===== src/rtl/steer_en_sm_if.sv =====
// Load-cell / battery readings in, rider status out.
// master = A2D/control side, slave = steer_en_sm.
interface steer_en_sm_if;
  logic [11:0] lft_ld;
  logic [11:0] rght_ld;
  logic [11:0] batt;
  logic        en_steer;
  logic        rider_off;
  logic        batt_low;

  modport master (
    output lft_ld, rght_ld, batt,
    input  en_steer, rider_off, batt_low
  );

  modport slave (
    input  lft_ld, rght_ld, batt,
    output en_steer, rider_off, batt_low
  );
endinterface


===== src/rtl/steer_en_sm.sv =====
// Rider-detect / steering-enable FSM; no backpressure, inputs sampled every cycle.
// Load change reaches state and outputs 2 clocks later; batt_low lags batt by 1 clock.
module steer_en_sm #(
  parameter logic [11:0] MIN_RIDER_WT = 12'h200,
  parameter logic [11:0] WT_HYST      = 12'h040,
  parameter logic [11:0] BATT_THRES   = 12'h980,
  parameter int unsigned TMR_BITS     = 26
) (
  input  logic          clk,
  input  logic          rst,
  steer_en_sm_if.slave  bus
);

  typedef enum logic [1:0] {
    ST_IDLE  = 2'd0,
    ST_WAIT  = 2'd1,
    ST_STEER = 2'd2
  } state_t;

  state_t                state_q, state_d;
  logic [12:0]           sum_q, sum_d;
  logic [11:0]           diff_q, diff_d;
  logic                  batt_low_q, batt_low_d;
  logic [TMR_BITS-1:0]   tmr_q, tmr_d;
  logic                  clr_tmr;

  always_comb begin
    sum_d      = {1'b0, bus.lft_ld} + {1'b0, bus.rght_ld};
    diff_d     = (bus.lft_ld >= bus.rght_ld) ? (bus.lft_ld - bus.rght_ld)
                                             : (bus.rght_ld - bus.lft_ld);
    batt_low_d = (bus.batt < BATT_THRES);
  end

  always_ff @(posedge clk) begin
    if (rst) begin
      sum_q      <= '0;
      diff_q     <= '0;
      batt_low_q <= 1'b0;
    end else begin
      sum_q      <= sum_d;
      diff_q     <= diff_d;
      batt_low_q <= batt_low_d;
    end
  end

  // All threshold math widened to 17 bits so 16*diff and 15*sum never truncate.
  logic [16:0] sum_w, diff_w, min_w, gone_w;
  logic        present, gone, unbal_wait, unbal_run, tmr_full;

  always_comb begin
    sum_w      = {4'b0, sum_q};
    diff_w     = {5'b0, diff_q};
    min_w      = {5'b0, MIN_RIDER_WT};
    gone_w     = {5'b0, MIN_RIDER_WT - WT_HYST};
    present    = (sum_w > min_w);
    gone       = (sum_w <= gone_w);
    unbal_wait = ((diff_w << 2) > sum_w);
    unbal_run  = ((diff_w << 4) > (sum_w * 17'd15));
    tmr_full   = &tmr_q;
  end

  always_comb begin
    state_d = state_q;
    clr_tmr = 1'b0;
    case (state_q)
      ST_IDLE: begin
        if (present) begin
          state_d = ST_WAIT;
          clr_tmr = 1'b1;
        end
      end
      ST_WAIT: begin
        if (gone) begin
          state_d = ST_IDLE;
        end else if (unbal_wait) begin
          clr_tmr = 1'b1;
        end else if (tmr_full) begin
          state_d = ST_STEER;
        end
      end
      ST_STEER: begin
        if (gone) begin
          state_d = ST_IDLE;
        end else if (unbal_run) begin
          state_d = ST_WAIT;
          clr_tmr = 1'b1;
        end
      end
      default: state_d = ST_IDLE;
    endcase
  end

  always_comb begin
    tmr_d = tmr_q;
    if (clr_tmr) begin
      tmr_d = '0;
    end else if (state_q == ST_WAIT) begin
      tmr_d = tmr_q + TMR_BITS'(1);
    end
  end

  always_ff @(posedge clk) begin
    if (rst) begin
      state_q <= ST_IDLE;
      tmr_q   <= '0;
    end else begin
      state_q <= state_d;
      tmr_q   <= tmr_d;
    end
  end

  assign bus.en_steer  = (state_q == ST_STEER);
  assign bus.rider_off = (state_q == ST_IDLE);
  assign bus.batt_low  = batt_low_q;

endmodule


===== src/flat_wrapper.sv =====
// flat-port wrapper written by rule: the top's interface ports become plain ports
module steer_en_sm_flat 
#(
  parameter logic [11:0] MIN_RIDER_WT = 12'h200,
  parameter logic [11:0] WT_HYST      = 12'h040,
  parameter logic [11:0] BATT_THRES   = 12'h980,
  parameter int unsigned TMR_BITS     = 26
)
  (clk, rst, bus_lft_ld, bus_rght_ld, bus_batt, bus_en_steer, bus_rider_off, bus_batt_low);
  steer_en_sm_if bus_i ();
  input  logic clk;
  input  logic rst;
  input wire logic [$bits(bus_i.lft_ld)-1:0] bus_lft_ld;
  input wire logic [$bits(bus_i.rght_ld)-1:0] bus_rght_ld;
  input wire logic [$bits(bus_i.batt)-1:0] bus_batt;
  output wire logic [$bits(bus_i.en_steer)-1:0] bus_en_steer;
  output wire logic [$bits(bus_i.rider_off)-1:0] bus_rider_off;
  output wire logic [$bits(bus_i.batt_low)-1:0] bus_batt_low;
  assign bus_i.lft_ld = bus_lft_ld;
  assign bus_i.rght_ld = bus_rght_ld;
  assign bus_i.batt = bus_batt;
  assign bus_en_steer = bus_i.en_steer;
  assign bus_rider_off = bus_i.rider_off;
  assign bus_batt_low = bus_i.batt_low;
  steer_en_sm #(.MIN_RIDER_WT(MIN_RIDER_WT), .WT_HYST(WT_HYST), .BATT_THRES(BATT_THRES), .TMR_BITS(TMR_BITS)) u_core (.clk(clk), .rst(rst), .bus(bus_i));
endmodule

===== config.mk =====
export PLATFORM = ihp-sg13g2
export DESIGN_NAME = steer_en_sm_flat
export DESIGN_NICKNAME = d
export VERILOG_FILES = /design/src/rtl/steer_en_sm_if.sv /design/src/rtl/steer_en_sm.sv /design/src/flat_wrapper.sv
export SDC_FILE = /design/constraint.sdc
export NUM_CORES = 1
export LEC_CHECK = 0
export BUFFER_PORTS_ARGS = -buffer_cell sg13g2_buf_2
export CORE_MARGIN = 30
export CORE_UTILIZATION = 45
export CTS_CLUSTER_DIAMETER = 40
export DETAILED_ROUTE_END_ITERATION = 12
export PLACE_DENSITY = 0.62
export SKIP_CTS_REPAIR_TIMING = 1
export SYNTH_ARGS = -nofsm -noshare
export SYNTH_HDL_FRONTEND = slang
export SYNTH_SLANG_ARGS = --single-unit

===== constraint.sdc =====
create_clock -name clk -period 2.9 [get_ports clk]
set_clock_uncertainty 0.2 [all_clocks]
set_input_delay 0.145 -clock clk [delete_from_list [all_inputs] [get_ports clk]]
set_output_delay 0.145 -clock clk [all_outputs]
set_load 0.02 [all_outputs]

==> results of run 1 <==
layout make-up:
cell class	instances	area, um^2	area share [%]
inverter	36	198	1.56
multi-input combinational	758	7700	60.8
tie	53	385	3.04
timing repair buffer	174	1550	12.2
clock inverter	3	16.3	0.129
sequential	53	2610	20.6
clock buffer	9	212	1.68
tightest hold or removal path, cell delays in order:
cell             delay, ns
sg13g2_buf_2          0.08
sg13g2_nand2b_1       0.06
sg13g2_a21oi_1        0.06
cell families after synthesis:
family	synth area share (%)
and+or+nand+nor	34.2
AOI/OAI and AO/OA	20.7
buffers and inverters	10.4
xor gates and xnor gates	9.36
DFF	22.6
muxes	2.69
other	0.0632
sequential cells by signal, indices dropped and copies added (netlist names):
name and cells:
u_core.tmr_q 26, u_core.diff_q 12, u_core.state_q 2, u_core.sum_q 12, u_core.bus.batt_low 1
how the worst max path moves through the flow:
| stage | start | endpoint | slack, ns | cells after the start |
|---|---|---|---|---|
| 2_1_floorplan | u_core.sum_q[3] | u_core.tmr_q[3] | 0.39 | 18 |
| 3_3_place_gp | u_core.sum_q[8] | u_core.tmr_q[17] | 0.08 | 19 |
| 3_5_place_dp | u_core.sum_q[5] | u_core.tmr_q[17] | 0.04 | 18 |
| 4_1_cts | u_core.sum_q[5] | u_core.tmr_q[17] | 0.02 | 18 |
| 5_1_grt | u_core.sum_q[8] | u_core.tmr_q[4] | -0.12 | 18 |
| 6_report | u_core.sum_q[4] | u_core.tmr_q[1] | 0.12 | 17 |
power groups by stage:
| stage | combinational [W] | sequential [W] | clock, W |
|---|---|---|---|
| 2_1_floorplan | 0.000953 | 0.00110 | 0 |
| 3_3_place_gp | 0.00117 | 0.00112 | 0 |
| 3_5_place_dp | 0.00118 | 0.00112 | 0 |
| 4_1_cts | 0.00119 | 0.00111 | 0.000420 |
| 5_1_grt | 0.00138 | 0.00112 | 0.000442 |
| 6_report | 0.00124 | 0.00112 | 0.000409 |
layout by cell type (no fill, tap or decap), types with 5 or more instances in the layout:
cell / instances
sg13g2_a21o_1: 16
sg13g2_a21oi_1: 62
sg13g2_a221oi_1: 34
sg13g2_a22oi_1: 34
sg13g2_and2_1: 46
sg13g2_and3_1: 6
sg13g2_buf_1: 108
sg13g2_buf_2: 51
sg13g2_buf_8: 18
sg13g2_dfrbpq_1: 47
sg13g2_dfrbpq_2: 6
sg13g2_inv_1: 38
sg13g2_mux2_1: 17
sg13g2_nand2_1: 68
sg13g2_nand2b_1: 30
sg13g2_nand3_1: 29
sg13g2_nand3b_1: 9
sg13g2_nand4_1: 14
sg13g2_nor2_1: 85
sg13g2_nor2b_1: 43
sg13g2_nor3_1: 42
sg13g2_nor4_1: 13
sg13g2_o21ai_1: 78
sg13g2_or2_1: 30
sg13g2_or3_1: 5
sg13g2_tiehi: 53
sg13g2_xnor2_1: 38
sg13g2_xor2_1: 36
metrics by stage:
step | hold slack (ns) | cell area, um^2 | util [%]
3_5_place_dp | 0.109 | 12200 | 48.2
3_3_place_gp | 0.112 | 12200 | 48.2
6_report | 0.00584 | 12700 | 50.1
4_1_cts | -0.0961 | 12400 | 49.1
5_1_grt | 0.00308 | 12700 | 50.1
2_1_floorplan | 0.0199 | 11900 | -
per-layer routing:
| layer | GRT usage [%] | wire length (um) | vias up |
|---|---|---|---|
| Metal3 | 10.2 | 10200 | 101 |
| Metal2 | 14.8 | 11500 | 2913 |
| Metal1 | - | - | 3505 |
| Metal4 | 0 | 496 | 0 |
| Metal5 | 0 | 0 | - |
synthesized netlist by cell type, types with 4 or more instances:
cell,instances,area (um^2)
sg13g2_nor2_1,85,617
sg13g2_o21ai_1,78,708
sg13g2_nand2_1,69,501
sg13g2_a21oi_1,62,562
sg13g2_dfrbpq_1,53,2600
sg13g2_and2_1,46,417
sg13g2_buf_1,46,334
sg13g2_nor2b_1,43,390
sg13g2_nor3_1,42,381
sg13g2_xnor2_1,38,552
sg13g2_inv_1,36,196
sg13g2_xor2_1,36,523
sg13g2_a221oi_1,34,494
sg13g2_a22oi_1,34,369
sg13g2_nand2b_1,30,272
sg13g2_or2_1,30,272
sg13g2_nand3_1,29,263
sg13g2_mux2_1,17,308
sg13g2_a21o_1,16,203
sg13g2_buf_2,14,127
sg13g2_nand4_1,14,152
sg13g2_nor4_1,14,152
sg13g2_buf_8,10,236
sg13g2_nand3b_1,9,114
sg13g2_buf_4,8,116
sg13g2_and3_1,6,76.2
sg13g2_or3_1,5,63.5
sg13g2_buf_16,4,181
sg13g2_nor2b_2,4,50.8
==> metrics.log, run 1 <==
[metrics] cells along the critical path: buf_2 > buf_1 > nand2b_1 > a22oi_1 > a22oi_1 > a22oi_1 > nand4_1 > nand3_1 > xnor2_1 > a221oi_1 > a221oi_1 > nand3_1 > a221oi_1 > o21ai_1 > buf_4 > buf_8 > and2_1
[metrics] setup repair after global routing missed its margin: true
[metrics] CTS max path bufs: 2
[metrics] clock network fraction of design power: 14.8%
[metrics] vias in the first global route: 6509
[metrics] destination of the worst register-to-register timing path: u_core.tmr_q[1]
[metrics] area of the core: 0.0253 mm^2
[metrics] R2R Setup Slk: 0.12 ns
[metrics] detailed-route via count: 6519
[metrics] hold endpoint: u_core.diff_q[0]
[metrics] final total negative setup slack: 0 ns
[metrics] largest net degree at the start of global routing: 9
[metrics] floorplan die width: 220 um
[metrics] count of fill cells added during filler insertion: 1609
[metrics] drt pass-1 iters: 4
[metrics] count of warnings emitted by yosys: 1
[metrics] I/O pin count: 41
[metrics] sequential element share of the synthesized area: 22.6%
[metrics] Final setup viols: 0
[metrics] Worst R2R Path Depth: 17
[metrics] Internal Dissipation: 0.00184 W
[metrics] worst hold stages: 3
[metrics] number of instances in the placed design: 1060
[metrics] launch instance of the worst register-to-register path: u_core.sum_q[4]
[metrics] fraction of power consumed by sequential logic: 40.4%
[metrics] first-pass GRT wire length: 36900 um
[metrics] effective utilization at floorplan: 45.4%
[metrics] Net Sw Power: 0.000921 W
[metrics] Slew Limit Fails: 0
[metrics] number of max-fanout violations in the final report: 0
[metrics] biggest fanout along the worst timing path: 8
[metrics] post-detailed-placement half-perimeter wirelength: 18100 um
[metrics] start point of the worst min-delay path: bus_lft_ld[0]
[metrics] f_max: 0.360 GHz
[metrics] Residual DRC: 0
[metrics] LEAKAGE: 824 nW
[metrics] top_reg_cell synth: sg13g2_dfrbpq_1
[metrics] count of different cell masters after synthesis: 40
[metrics] final weighted congestion in routability-driven placement: 0.513
[metrics] post-route worst setup slack: 0.124 ns
[metrics] Largest delay share family, worst path: compound AO/OA/AOI/OAI gates
[metrics] buffers and inverters on the worst path: 4
[metrics] worst slack at placement: 0.0414 ns
[metrics] total number of nets in the final design: 1123
[metrics] Avg WL per Cell: 20.4 um
[metrics] Design Power: 0.00276 W
[metrics] tap cell instance count: 0
[metrics] clock latency reported for the late side of the worst-skew pair: 0.18 ns
[metrics] Clock Tree Root: sg13g2_buf_8
[metrics] Worst Tran Pin Value: 0.325 ns
[metrics] number of antenna cells inserted: 0
[metrics] routed via count divided by cell count: 6.00
[metrics] Netlist Area Pre-Place: 0.0115 mm^2
[metrics] number of standard cells in the layout, taps in and fillers out: 1086
[metrics] Avg Inst Size Synth: 12.3 um^2
[metrics] Clock H-tree levels: 3
[metrics] GR Overflow Total: 0
[metrics] row count: 42
[metrics] CP max stage delay: 0.23 ns
[metrics] result of the run: finished clean
[metrics] part of the power in combinational logic: 44.8%
[metrics] height of the die: 220 um
[metrics] required time reported for the critical path endpoint: 2.77 ns
[metrics] drt initial violations: 371
[metrics] type of the tightest min-delay check: primary input to flop
[metrics] switching fraction of total power: 33.3%
[metrics] Gate Count Post-Synth: 930
[metrics] CTS Buf Count: 9
[metrics] IO buf count: 33
[metrics] areal power density over the cells: 218 mW/mm^2
[metrics] kind of launch point of the worst setup path: flop
[metrics] capturing element type of the critical path: flop
[metrics] overall routing resource usage: 6.16%
[metrics] synthesis-stage register bit count: 53
[metrics] full die area: 0.0483 mm^2
[metrics] area growth from synthesis to layout: 10.4%
[metrics] post-route fraction of the period consumed by the critical path: 95.7%
[metrics] clk sink count: 53
[metrics] category of the critical setup timing path: flop to flop
[metrics] Routed Wire Length: 22200 um
[metrics] CTS tree: done
[metrics] post-route antenna net violation count: 0
[metrics] relative slew slack: 87.1%
[metrics] final period demand of the worst path: 2.78 ns
[metrics] Max rail drop VDD: 12900 uV
[metrics] critical path arrival: 2.64 ns
[metrics] Maximum Capacitance Violations: 0
[metrics] Worst-path clk slew: 0.03 ns
[metrics] share of cells above drive strength 1: 9.12%
[metrics] hold violation count in the final report: 0
[metrics] critical-path cell with the highest stage delay: sg13g2_dfrbpq_2
[metrics] initial antenna violation count: 0
Note: power is estimated with default switching activity, not from simulation.
==> run 2, diff against run 1 <==
--- a/config.mk
+++ b/config.mk
@@ -11,6 +11,7 @@
 export CTS_CLUSTER_DIAMETER = 40
 export DETAILED_ROUTE_END_ITERATION = 12
 export PLACE_DENSITY = 0.62
+export REMOVE_ABC_BUFFERS = 1
 export SKIP_CTS_REPAIR_TIMING = 1
 export SYNTH_ARGS = -nofsm -noshare
 export SYNTH_HDL_FRONTEND = slang
==> metrics.log, run 2 (synthesis gave the netlist of run 1 again) <==
[metrics] result of the run: finished clean
[metrics] number of antenna cells inserted: 0 (unchanged)
[metrics] number of max-fanout violations in the final report: 0 (unchanged)
[metrics] worst hold stages: 3 (unchanged)
[metrics] detailed-route via count: 6532 (+0.20%)
[metrics] areal power density over the cells: 217 mW/mm^2 (-0.62%)
[metrics] tap cell instance count: 0 (unchanged)
[metrics] GR Overflow Total: 0 (unchanged)
[metrics] CTS tree: done
[metrics] floorplan die width: 220 um (unchanged)
[metrics] post-detailed-placement half-perimeter wirelength: 18500 um (+2.5%)
[metrics] final total negative setup slack: 0 ns (unchanged)
[metrics] type of the tightest min-delay check: primary input to flop
[metrics] Max rail drop VDD: 4820 uV (-63%)
[metrics] number of standard cells in the layout, taps in and fillers out: 1105 (+1.7%)
[metrics] Worst Tran Pin Value: 0.384 ns (+0.0595 ns)
[metrics] routed via count divided by cell count: 5.91 (-1.5%)
[metrics] area of the core: 0.0253 mm^2 (unchanged)
[metrics] Design Power: 0.00280 W (+1.3%)
[metrics] row count: 42 (unchanged)
[metrics] count of fill cells added during filler insertion: 1580 (-1.8%)
[metrics] required time reported for the critical path endpoint: 2.76 ns (about the same)
[metrics] worst slack at placement: 0.0253 ns (-0.0161 ns)
[metrics] setup repair after global routing missed its margin: true
[metrics] share of cells above drive strength 1: 10.4% (+1.3 points)
[metrics] Slew Limit Fails: 0 (unchanged)
[metrics] effective utilization at floorplan: 45.4% (unchanged)
[metrics] largest net degree at the start of global routing: 9 (unchanged)
[metrics] post-route worst setup slack: 0.151 ns (+0.0276 ns)
[metrics] vias in the first global route: 6500 (-0.14%)
[metrics] Worst-path clk slew: 0.03 ns (about the same)
[metrics] capturing element type of the critical path: flop
[metrics] number of instances in the placed design: 1076 (+1.5%)
[metrics] destination of the worst register-to-register timing path: u_core.tmr_q[12]
[metrics] placed instance area: 0.0124 mm^2 (+1.6%)
[metrics] launch instance of the worst register-to-register path: u_core.sum_q[5]
[metrics] area growth from synthesis to layout: 12.5%
[metrics] post-route antenna net violation count: 0 (unchanged)
[metrics] height of the die: 220 um (unchanged)
[metrics] overall routing resource usage: 6.12% (-0.036 points)
[metrics] Clock H-tree levels: 3 (unchanged)
[metrics] Final setup viols: 0 (unchanged)
[metrics] hold endpoint: u_core.diff_q[0]
[metrics] CTS Buf Count: 9 (unchanged)
[metrics] Worst R2R Path Depth: 17 (unchanged)
[metrics] Clock Tree Root: sg13g2_buf_8
[metrics] leading cell types in the layout, fill and taps excluded: sg13g2_buf_1, sg13g2_nor2_1, sg13g2_o21ai_1
[metrics] total number of nets in the final design: 1142 (+1.7%)
[metrics] critical path arrival: 2.61 ns (-0.03 ns)
[metrics] drt pass-1 iters: 5 (+1)
[metrics] post-layout instance area: 0.0129 mm^2 (+1.9%)
[metrics] most frequent standard cell in the layout excluding fill and tap cells: sg13g2_buf_1
[metrics] registers with the most flip-flops: u_core.tmr_q: 26 flops, u_core.diff_q: 12 flops, u_core.sum_q: 12 flops
[metrics] initial antenna violation count: 0 (unchanged)
[metrics] Maximum Capacitance Violations: 0 (unchanged)
[metrics] LEAKAGE: 818 nW (-0.73%)
[metrics] flip-flop count of the largest register, all copies and words added: 26 (unchanged)
[metrics] R2R Setup Slk: 0.15 ns (+0.03 ns)
[metrics] drt initial violations: 327 (-12%)
[metrics] Avg WL per Cell: 20.4 um (about the same)
[metrics] start point of the worst min-delay path: bus_lft_ld[0]
[metrics] full die area: 0.0483 mm^2 (unchanged)
[metrics] start point of the critical path: u_core.sum_q[5]
[metrics] clock latency reported for the late side of the worst-skew pair: 0.18 ns (about the same)
[metrics] final period demand of the worst path: 2.75 ns (-0.0276 ns)
[metrics] most flop-heavy register: u_core.tmr_q
[metrics] biggest fanout along the worst timing path: 8 (unchanged)
[metrics] CTS max path bufs: 2 (unchanged)
[metrics] relative slew slack: 84.7% (-2.4 points)
[metrics] first-pass GRT wire length: 36600 um (-0.72%)
[metrics] post-route fraction of the period consumed by the critical path: 94.8% (-0.95 points)
[metrics] IO buf count: 33 (unchanged)
[metrics] Residual DRC: 0 (unchanged)
[metrics] clk sink count: 53 (unchanged)
[metrics] Routed Wire Length: 22600 um (+1.8%)
[metrics] f_max: 0.364 GHz (+1.0%)
[metrics] kind of launch point of the worst setup path: flop
[metrics] I/O pin count: 41 (unchanged)
[metrics] hold violation count in the final report: 0 (unchanged)
[metrics] category of the critical setup timing path: flop to flop
[metrics] final weighted congestion in routability-driven placement: 0.519 (+1.1%)
run 2: cell count changes in the layout (fill, tap and decap cells not counted), sizes merged:
| cell | previous run | this run |
|---|---|---|
| buf | 181 | 200 |
run 2: layout make-up:
type | instances | area [um^2] | share of cell area, %
Tie cell | 53 | 385 | 2.98
Clock buffer | 9 | 212 | 1.64
Inverter | 36 | 196 | 1.52
Timing Repair Buffer | 193 | 1770 | 13.7
Sequential cell | 53 | 2610 | 20.2
Multi-Input combinational cell | 758 | 7720 | 59.8
Clock inverter | 3 | 16.3 | 0.126
run 2: routing by layer:
metal | vias up | routed length (um) | global-route usage (%)
Metal5 | - | 9 | 0
Metal4 | 2 | 489 | 0
Metal3 | 97 | 10300 | 10.2
Metal2 | 2878 | 11800 | 14.8
Metal1 | 3555 | - | -
run 2: stage by stage:
step	util [%]	hold WS, ns
finish	51.0	0.00689
global route	51.0	0.0178
CTS	49.8	-0.117
detailed placement	48.9	0.0832
global placement	48.9	0.0824
floorplan	-	-0.00228
run 2: critical path, stage by stage (launching register included):
cell and delay (ns):
sg13g2_dfrbpq_2 0.24, sg13g2_buf_8 0.10, sg13g2_nor2_2 0.09, sg13g2_nand2_2 0.06, sg13g2_a221oi_1 0.24, sg13g2_a21o_2 0.17, sg13g2_buf_1 0.09, sg13g2_nand4_1 0.17
sg13g2_nand3_1 0.11, sg13g2_xnor2_1 0.11, sg13g2_a221oi_1 0.12, sg13g2_a221oi_1 0.23, sg13g2_nand3_1 0.13, sg13g2_a221oi_1 0.21, sg13g2_o21ai_1 0.09, sg13g2_buf_4 0.11
sg13g2_buf_8 0.09, sg13g2_and2_1 0.07
run 2: power breakdown:
part	total (W)	internal (W)	switching, W
combinational	0.00128	0.000582	0.000699
clock	0.000401	0.000231	0.000169
sequential	0.00112	0.00107	0.0000520
run 2: how the worst max path moves through the flow:
stage / end / slack [ns] / cells past startpoint
finish: u_core.tmr_q[12] / 0.15 / 17
global route: u_core.tmr_q[4] / -0.06 / 18
CTS: u_core.tmr_q[7] / 0.01 / 18
detailed placement: u_core.tmr_q[12] / 0.03 / 17
global placement: u_core.tmr_q[16] / 0.08 / 17
floorplan: u_core.tmr_q[0] / -0.35 / 13
==> run 3, diff against run 2 <==
--- a/config.mk
+++ b/config.mk
@@ -6,8 +6,10 @@
 export NUM_CORES = 1
 export LEC_CHECK = 0
 export BUFFER_PORTS_ARGS = -buffer_cell sg13g2_buf_2
+export CORE_ASPECT_RATIO = 0.75
 export CORE_MARGIN = 30
 export CORE_UTILIZATION = 45
+export CTS_BUF_LIST = sg13g2_buf_16
 export CTS_CLUSTER_DIAMETER = 40
 export DETAILED_ROUTE_END_ITERATION = 12
 export PLACE_DENSITY = 0.62
==> metrics.log, run 3 (synthesis gave the netlist of run 1 again) <==
[metrics] first-pass GRT wire length: 38800 um (+6.0%)
[metrics] post-layout instance area: 0.0129 mm^2 (+0.27%)
[metrics] setup repair after global routing missed its margin: true
[metrics] final weighted congestion in routability-driven placement: 0.498 (-4.1%)
[metrics] count of fill cells added during filler insertion: 1565 (-0.95%)
[metrics] most flop-heavy register: u_core.tmr_q
[metrics] launch instance of the worst register-to-register path: u_core.sum_q[5]
[metrics] final total negative setup slack: 0 ns (unchanged)
[metrics] clk sink count: 53 (unchanged)
[metrics] R2R Setup Slk: 0.04 ns (-0.11 ns)
[metrics] number of antenna cells inserted: 0 (unchanged)
[metrics] area used by sequential logic in the layout: 0.00261 mm^2 (-0.14%)
[metrics] number of max-fanout violations in the final report: 0 (unchanged)
[metrics] IO buf count: 33 (unchanged)
[metrics] hold endpoint: u_core.bus.batt_low
[metrics] Worst-path clk slew: 0.02 ns (about the same)
[metrics] Slew Limit Fails: 0 (unchanged)
[metrics] Final setup viols: 0 (unchanged)
[metrics] Worst R2R Path Depth: 19 (+2)
[metrics] row count: 36 (-14%)
[metrics] routed via count divided by cell count: 5.98 (+1.1%)
[metrics] flip-flop count of the largest register, all copies and words added: 26 (unchanged)
[metrics] most frequent standard cell in the layout excluding fill and tap cells: sg13g2_buf_1
[metrics] CTS Buf Count: 9 (unchanged)
[metrics] Routed Metal4 length: 484 um (-1.0%)
[metrics] Routed Wire Length: 23900 um (+6.0%)
[metrics] initial antenna violation count: 0 (unchanged)
[metrics] GR Overflow Total: 0 (unchanged)
[metrics] final period demand of the worst path: 2.86 ns (+0.110 ns)
[metrics] Residual DRC: 0 (unchanged)
[metrics] registers with the most flip-flops: u_core.tmr_q: 26 flops, u_core.diff_q: 12 flops, u_core.sum_q: 12 flops
[metrics] Clock H-tree levels: 3 (unchanged)
[metrics] CTS max path bufs: 2 (unchanged)
[metrics] CTS tree: done
[metrics] result of the run: finished clean
[metrics] critical path arrival: 2.71 ns (+0.10 ns)
[metrics] f_max: 0.350 GHz (-3.9%)
[metrics] required time reported for the critical path endpoint: 2.75 ns (about the same)
[metrics] effective utilization at floorplan: 45.9% (+0.51 points)
[metrics] worst hold stages: 3 (unchanged)
[metrics] Worst Tran Pin Value: 0.397 ns (+0.0129 ns)
[metrics] kind of launch point of the worst setup path: flop
[metrics] relative slew slack: 84.2% (-0.51 points)
[metrics] start point of the worst min-delay path: bus_batt[7]
[metrics] overall routing resource usage: 6.54% (+0.42 points)
[metrics] Metal2 wire length: 11600 um (-1.9%)
[metrics] capturing element type of the critical path: flop
[metrics] floorplan die width: 244 um (+11%)
[metrics] clock latency reported for the late side of the worst-skew pair: 0.16 ns (-0.02 ns)
[metrics] post-layout utilization of the core: 51.7% (+0.72 points)
[metrics] area growth from synthesis to layout: 12.8%
[metrics] drt initial violations: 308 (-5.8%)
[metrics] post-route antenna net violation count: 0 (unchanged)
[metrics] largest net degree at the start of global routing: 9 (unchanged)
[metrics] placed instance area: 0.0123 mm^2 (-0.59%)
[metrics] vias in the first global route: 6625 (+1.9%)
[metrics] total number of nets in the final design: 1127 (-1.3%)
[metrics] wire length on Metal3: 11800 um (+15%)
[metrics] post-route fraction of the period consumed by the critical path: 98.6% (+3.8 points)
[metrics] areal power density over the cells: 236 mW/mm^2 (+8.9%)
[metrics] drt pass-1 iters: 4 (-1)
[metrics] post-detailed-placement half-perimeter wirelength: 19400 um (+5.0%)
[metrics] Max rail drop VDD: 5900 uV (+22%)
[metrics] hold violation count in the final report: 0 (unchanged)
[metrics] biggest fanout along the worst timing path: 8 (unchanged)
[metrics] category of the critical setup timing path: flop to flop
[metrics] Clock Tree Root: sg13g2_buf_16
[metrics] Avg WL per Cell: 21.9 um (+7.4%)
[metrics] share of cells above drive strength 1: 9.45% (-0.96 points)
[metrics] type of the tightest min-delay check: primary input to flop
[metrics] LEAKAGE: 796 nW (-2.7%)
[metrics] area of the core: 0.0250 mm^2 (-1.1%)
[metrics] full die area: 0.0485 mm^2 (+0.41%)
[metrics] total area of multi-input combinational cells: 0.00770 mm^2 (-0.26%)
[metrics] leading cell types in the layout, fill and taps excluded: sg13g2_buf_1, sg13g2_nor2_1, sg13g2_o21ai_1
[metrics] destination of the worst register-to-register timing path: u_core.tmr_q[10]
[metrics] detailed-route via count: 6514 (-0.28%)
[metrics] tap cell instance count: 0 (unchanged)
[metrics] I/O pin count: 41 (unchanged)
[metrics] Maximum Capacitance Violations: 0 (unchanged)
[metrics] height of the die: 198 um (-9.7%)
## run 3: cell types whose count changed in the layout (fill, tap and decap cells not counted), moves of 2 or more
cell	previous run	this run
sg13g2_buf_1	117	108
sg13g2_buf_16	0	9
sg13g2_buf_8	22	13
sg13g2_buf_2	56	53
sg13g2_nor2b_1	39	42
sg13g2_nor2b_2	8	5
sg13g2_buf_4	5	3
sg13g2_dfrbpq_1	46	48
sg13g2_dfrbpq_2	7	5
## run 3: cell type report
cell class	count	share of cell area, %
clock buffers	9	3.15
clock inverters	3	0.126
inverters	36	1.51
multi-input cells	758	59.5
flip-flops and latches	53	20.1
tie cells	53	2.97
repair buffers	178	12.6
## run 3: routing by layer
metal | track usage, % | up-vias | share of wire, %
Metal5 | 0 | - | 0.21
Metal4 | 0.0449 | 7 | 2.0
Metal3 | 11.9 | 101 | 49
Metal2 | 14.4 | 2888 | 48
Metal1 | - | 3518 | -
## run 3: report_power, final
| group | switching [W] | total [W] | internal [W] |
|---|---|---|---|
| logic | 0.000714 | 0.00127 | 0.000556 |
| registers | 0.0000535 | 0.00112 | 0.00107 |
| clock network | 0.000214 | 0.000668 | 0.000454 |
## run 3: through the flow
stage,cells,worst slack (ns),hold WS (ns),power [W]
after floorplan,900,-0.352,-0.00228,0.00193
after global placement,1062,0.0353,0.0825,0.00231
after detailed placement,1062,0.0102,0.0882,0.00232
after CTS,1074,-0.0373,-0.0995,0.00301
after global routing,1090,-0.191,0.0153,0.00323
final,1090,0.0408,0.0247,0.00306
## run 3: worst max-delay path by stage
stage          slack (ns)       startpoint                to  cells past startpoint
6_report             0.04  u_core.sum_q[5]  u_core.tmr_q[10]                     19
5_1_grt             -0.19  u_core.sum_q[5]  u_core.tmr_q[12]                     19
4_1_cts             -0.04  u_core.sum_q[5]  u_core.tmr_q[17]                     17
3_5_place_dp         0.01  u_core.sum_q[7]  u_core.tmr_q[17]                     17
3_3_place_gp         0.04  u_core.sum_q[6]  u_core.tmr_q[14]                     16
2_1_floorplan       -0.35  u_core.sum_q[5]   u_core.tmr_q[0]                     13
## run 3: worst max-delay path, stage by stage, from the launching register on
cell	delay [ns]
sg13g2_dfrbpq_2	0.22
sg13g2_buf_8	0.10
sg13g2_buf_8	0.07
sg13g2_and2_2	0.09
sg13g2_buf_2	0.08
sg13g2_a22oi_1	0.07
sg13g2_and3_1	0.15
sg13g2_o21ai_1	0.07
sg13g2_buf_2	0.10
sg13g2_nor4_2	0.19
sg13g2_a22oi_1	0.13
sg13g2_xnor2_1	0.17
sg13g2_a221oi_1	0.13
sg13g2_a221oi_1	0.22
sg13g2_nand3_1	0.13
sg13g2_a221oi_1	0.20
sg13g2_o21ai_1	0.12
sg13g2_buf_2	0.12
sg13g2_buf_8	0.09
sg13g2_and2_1	0.07
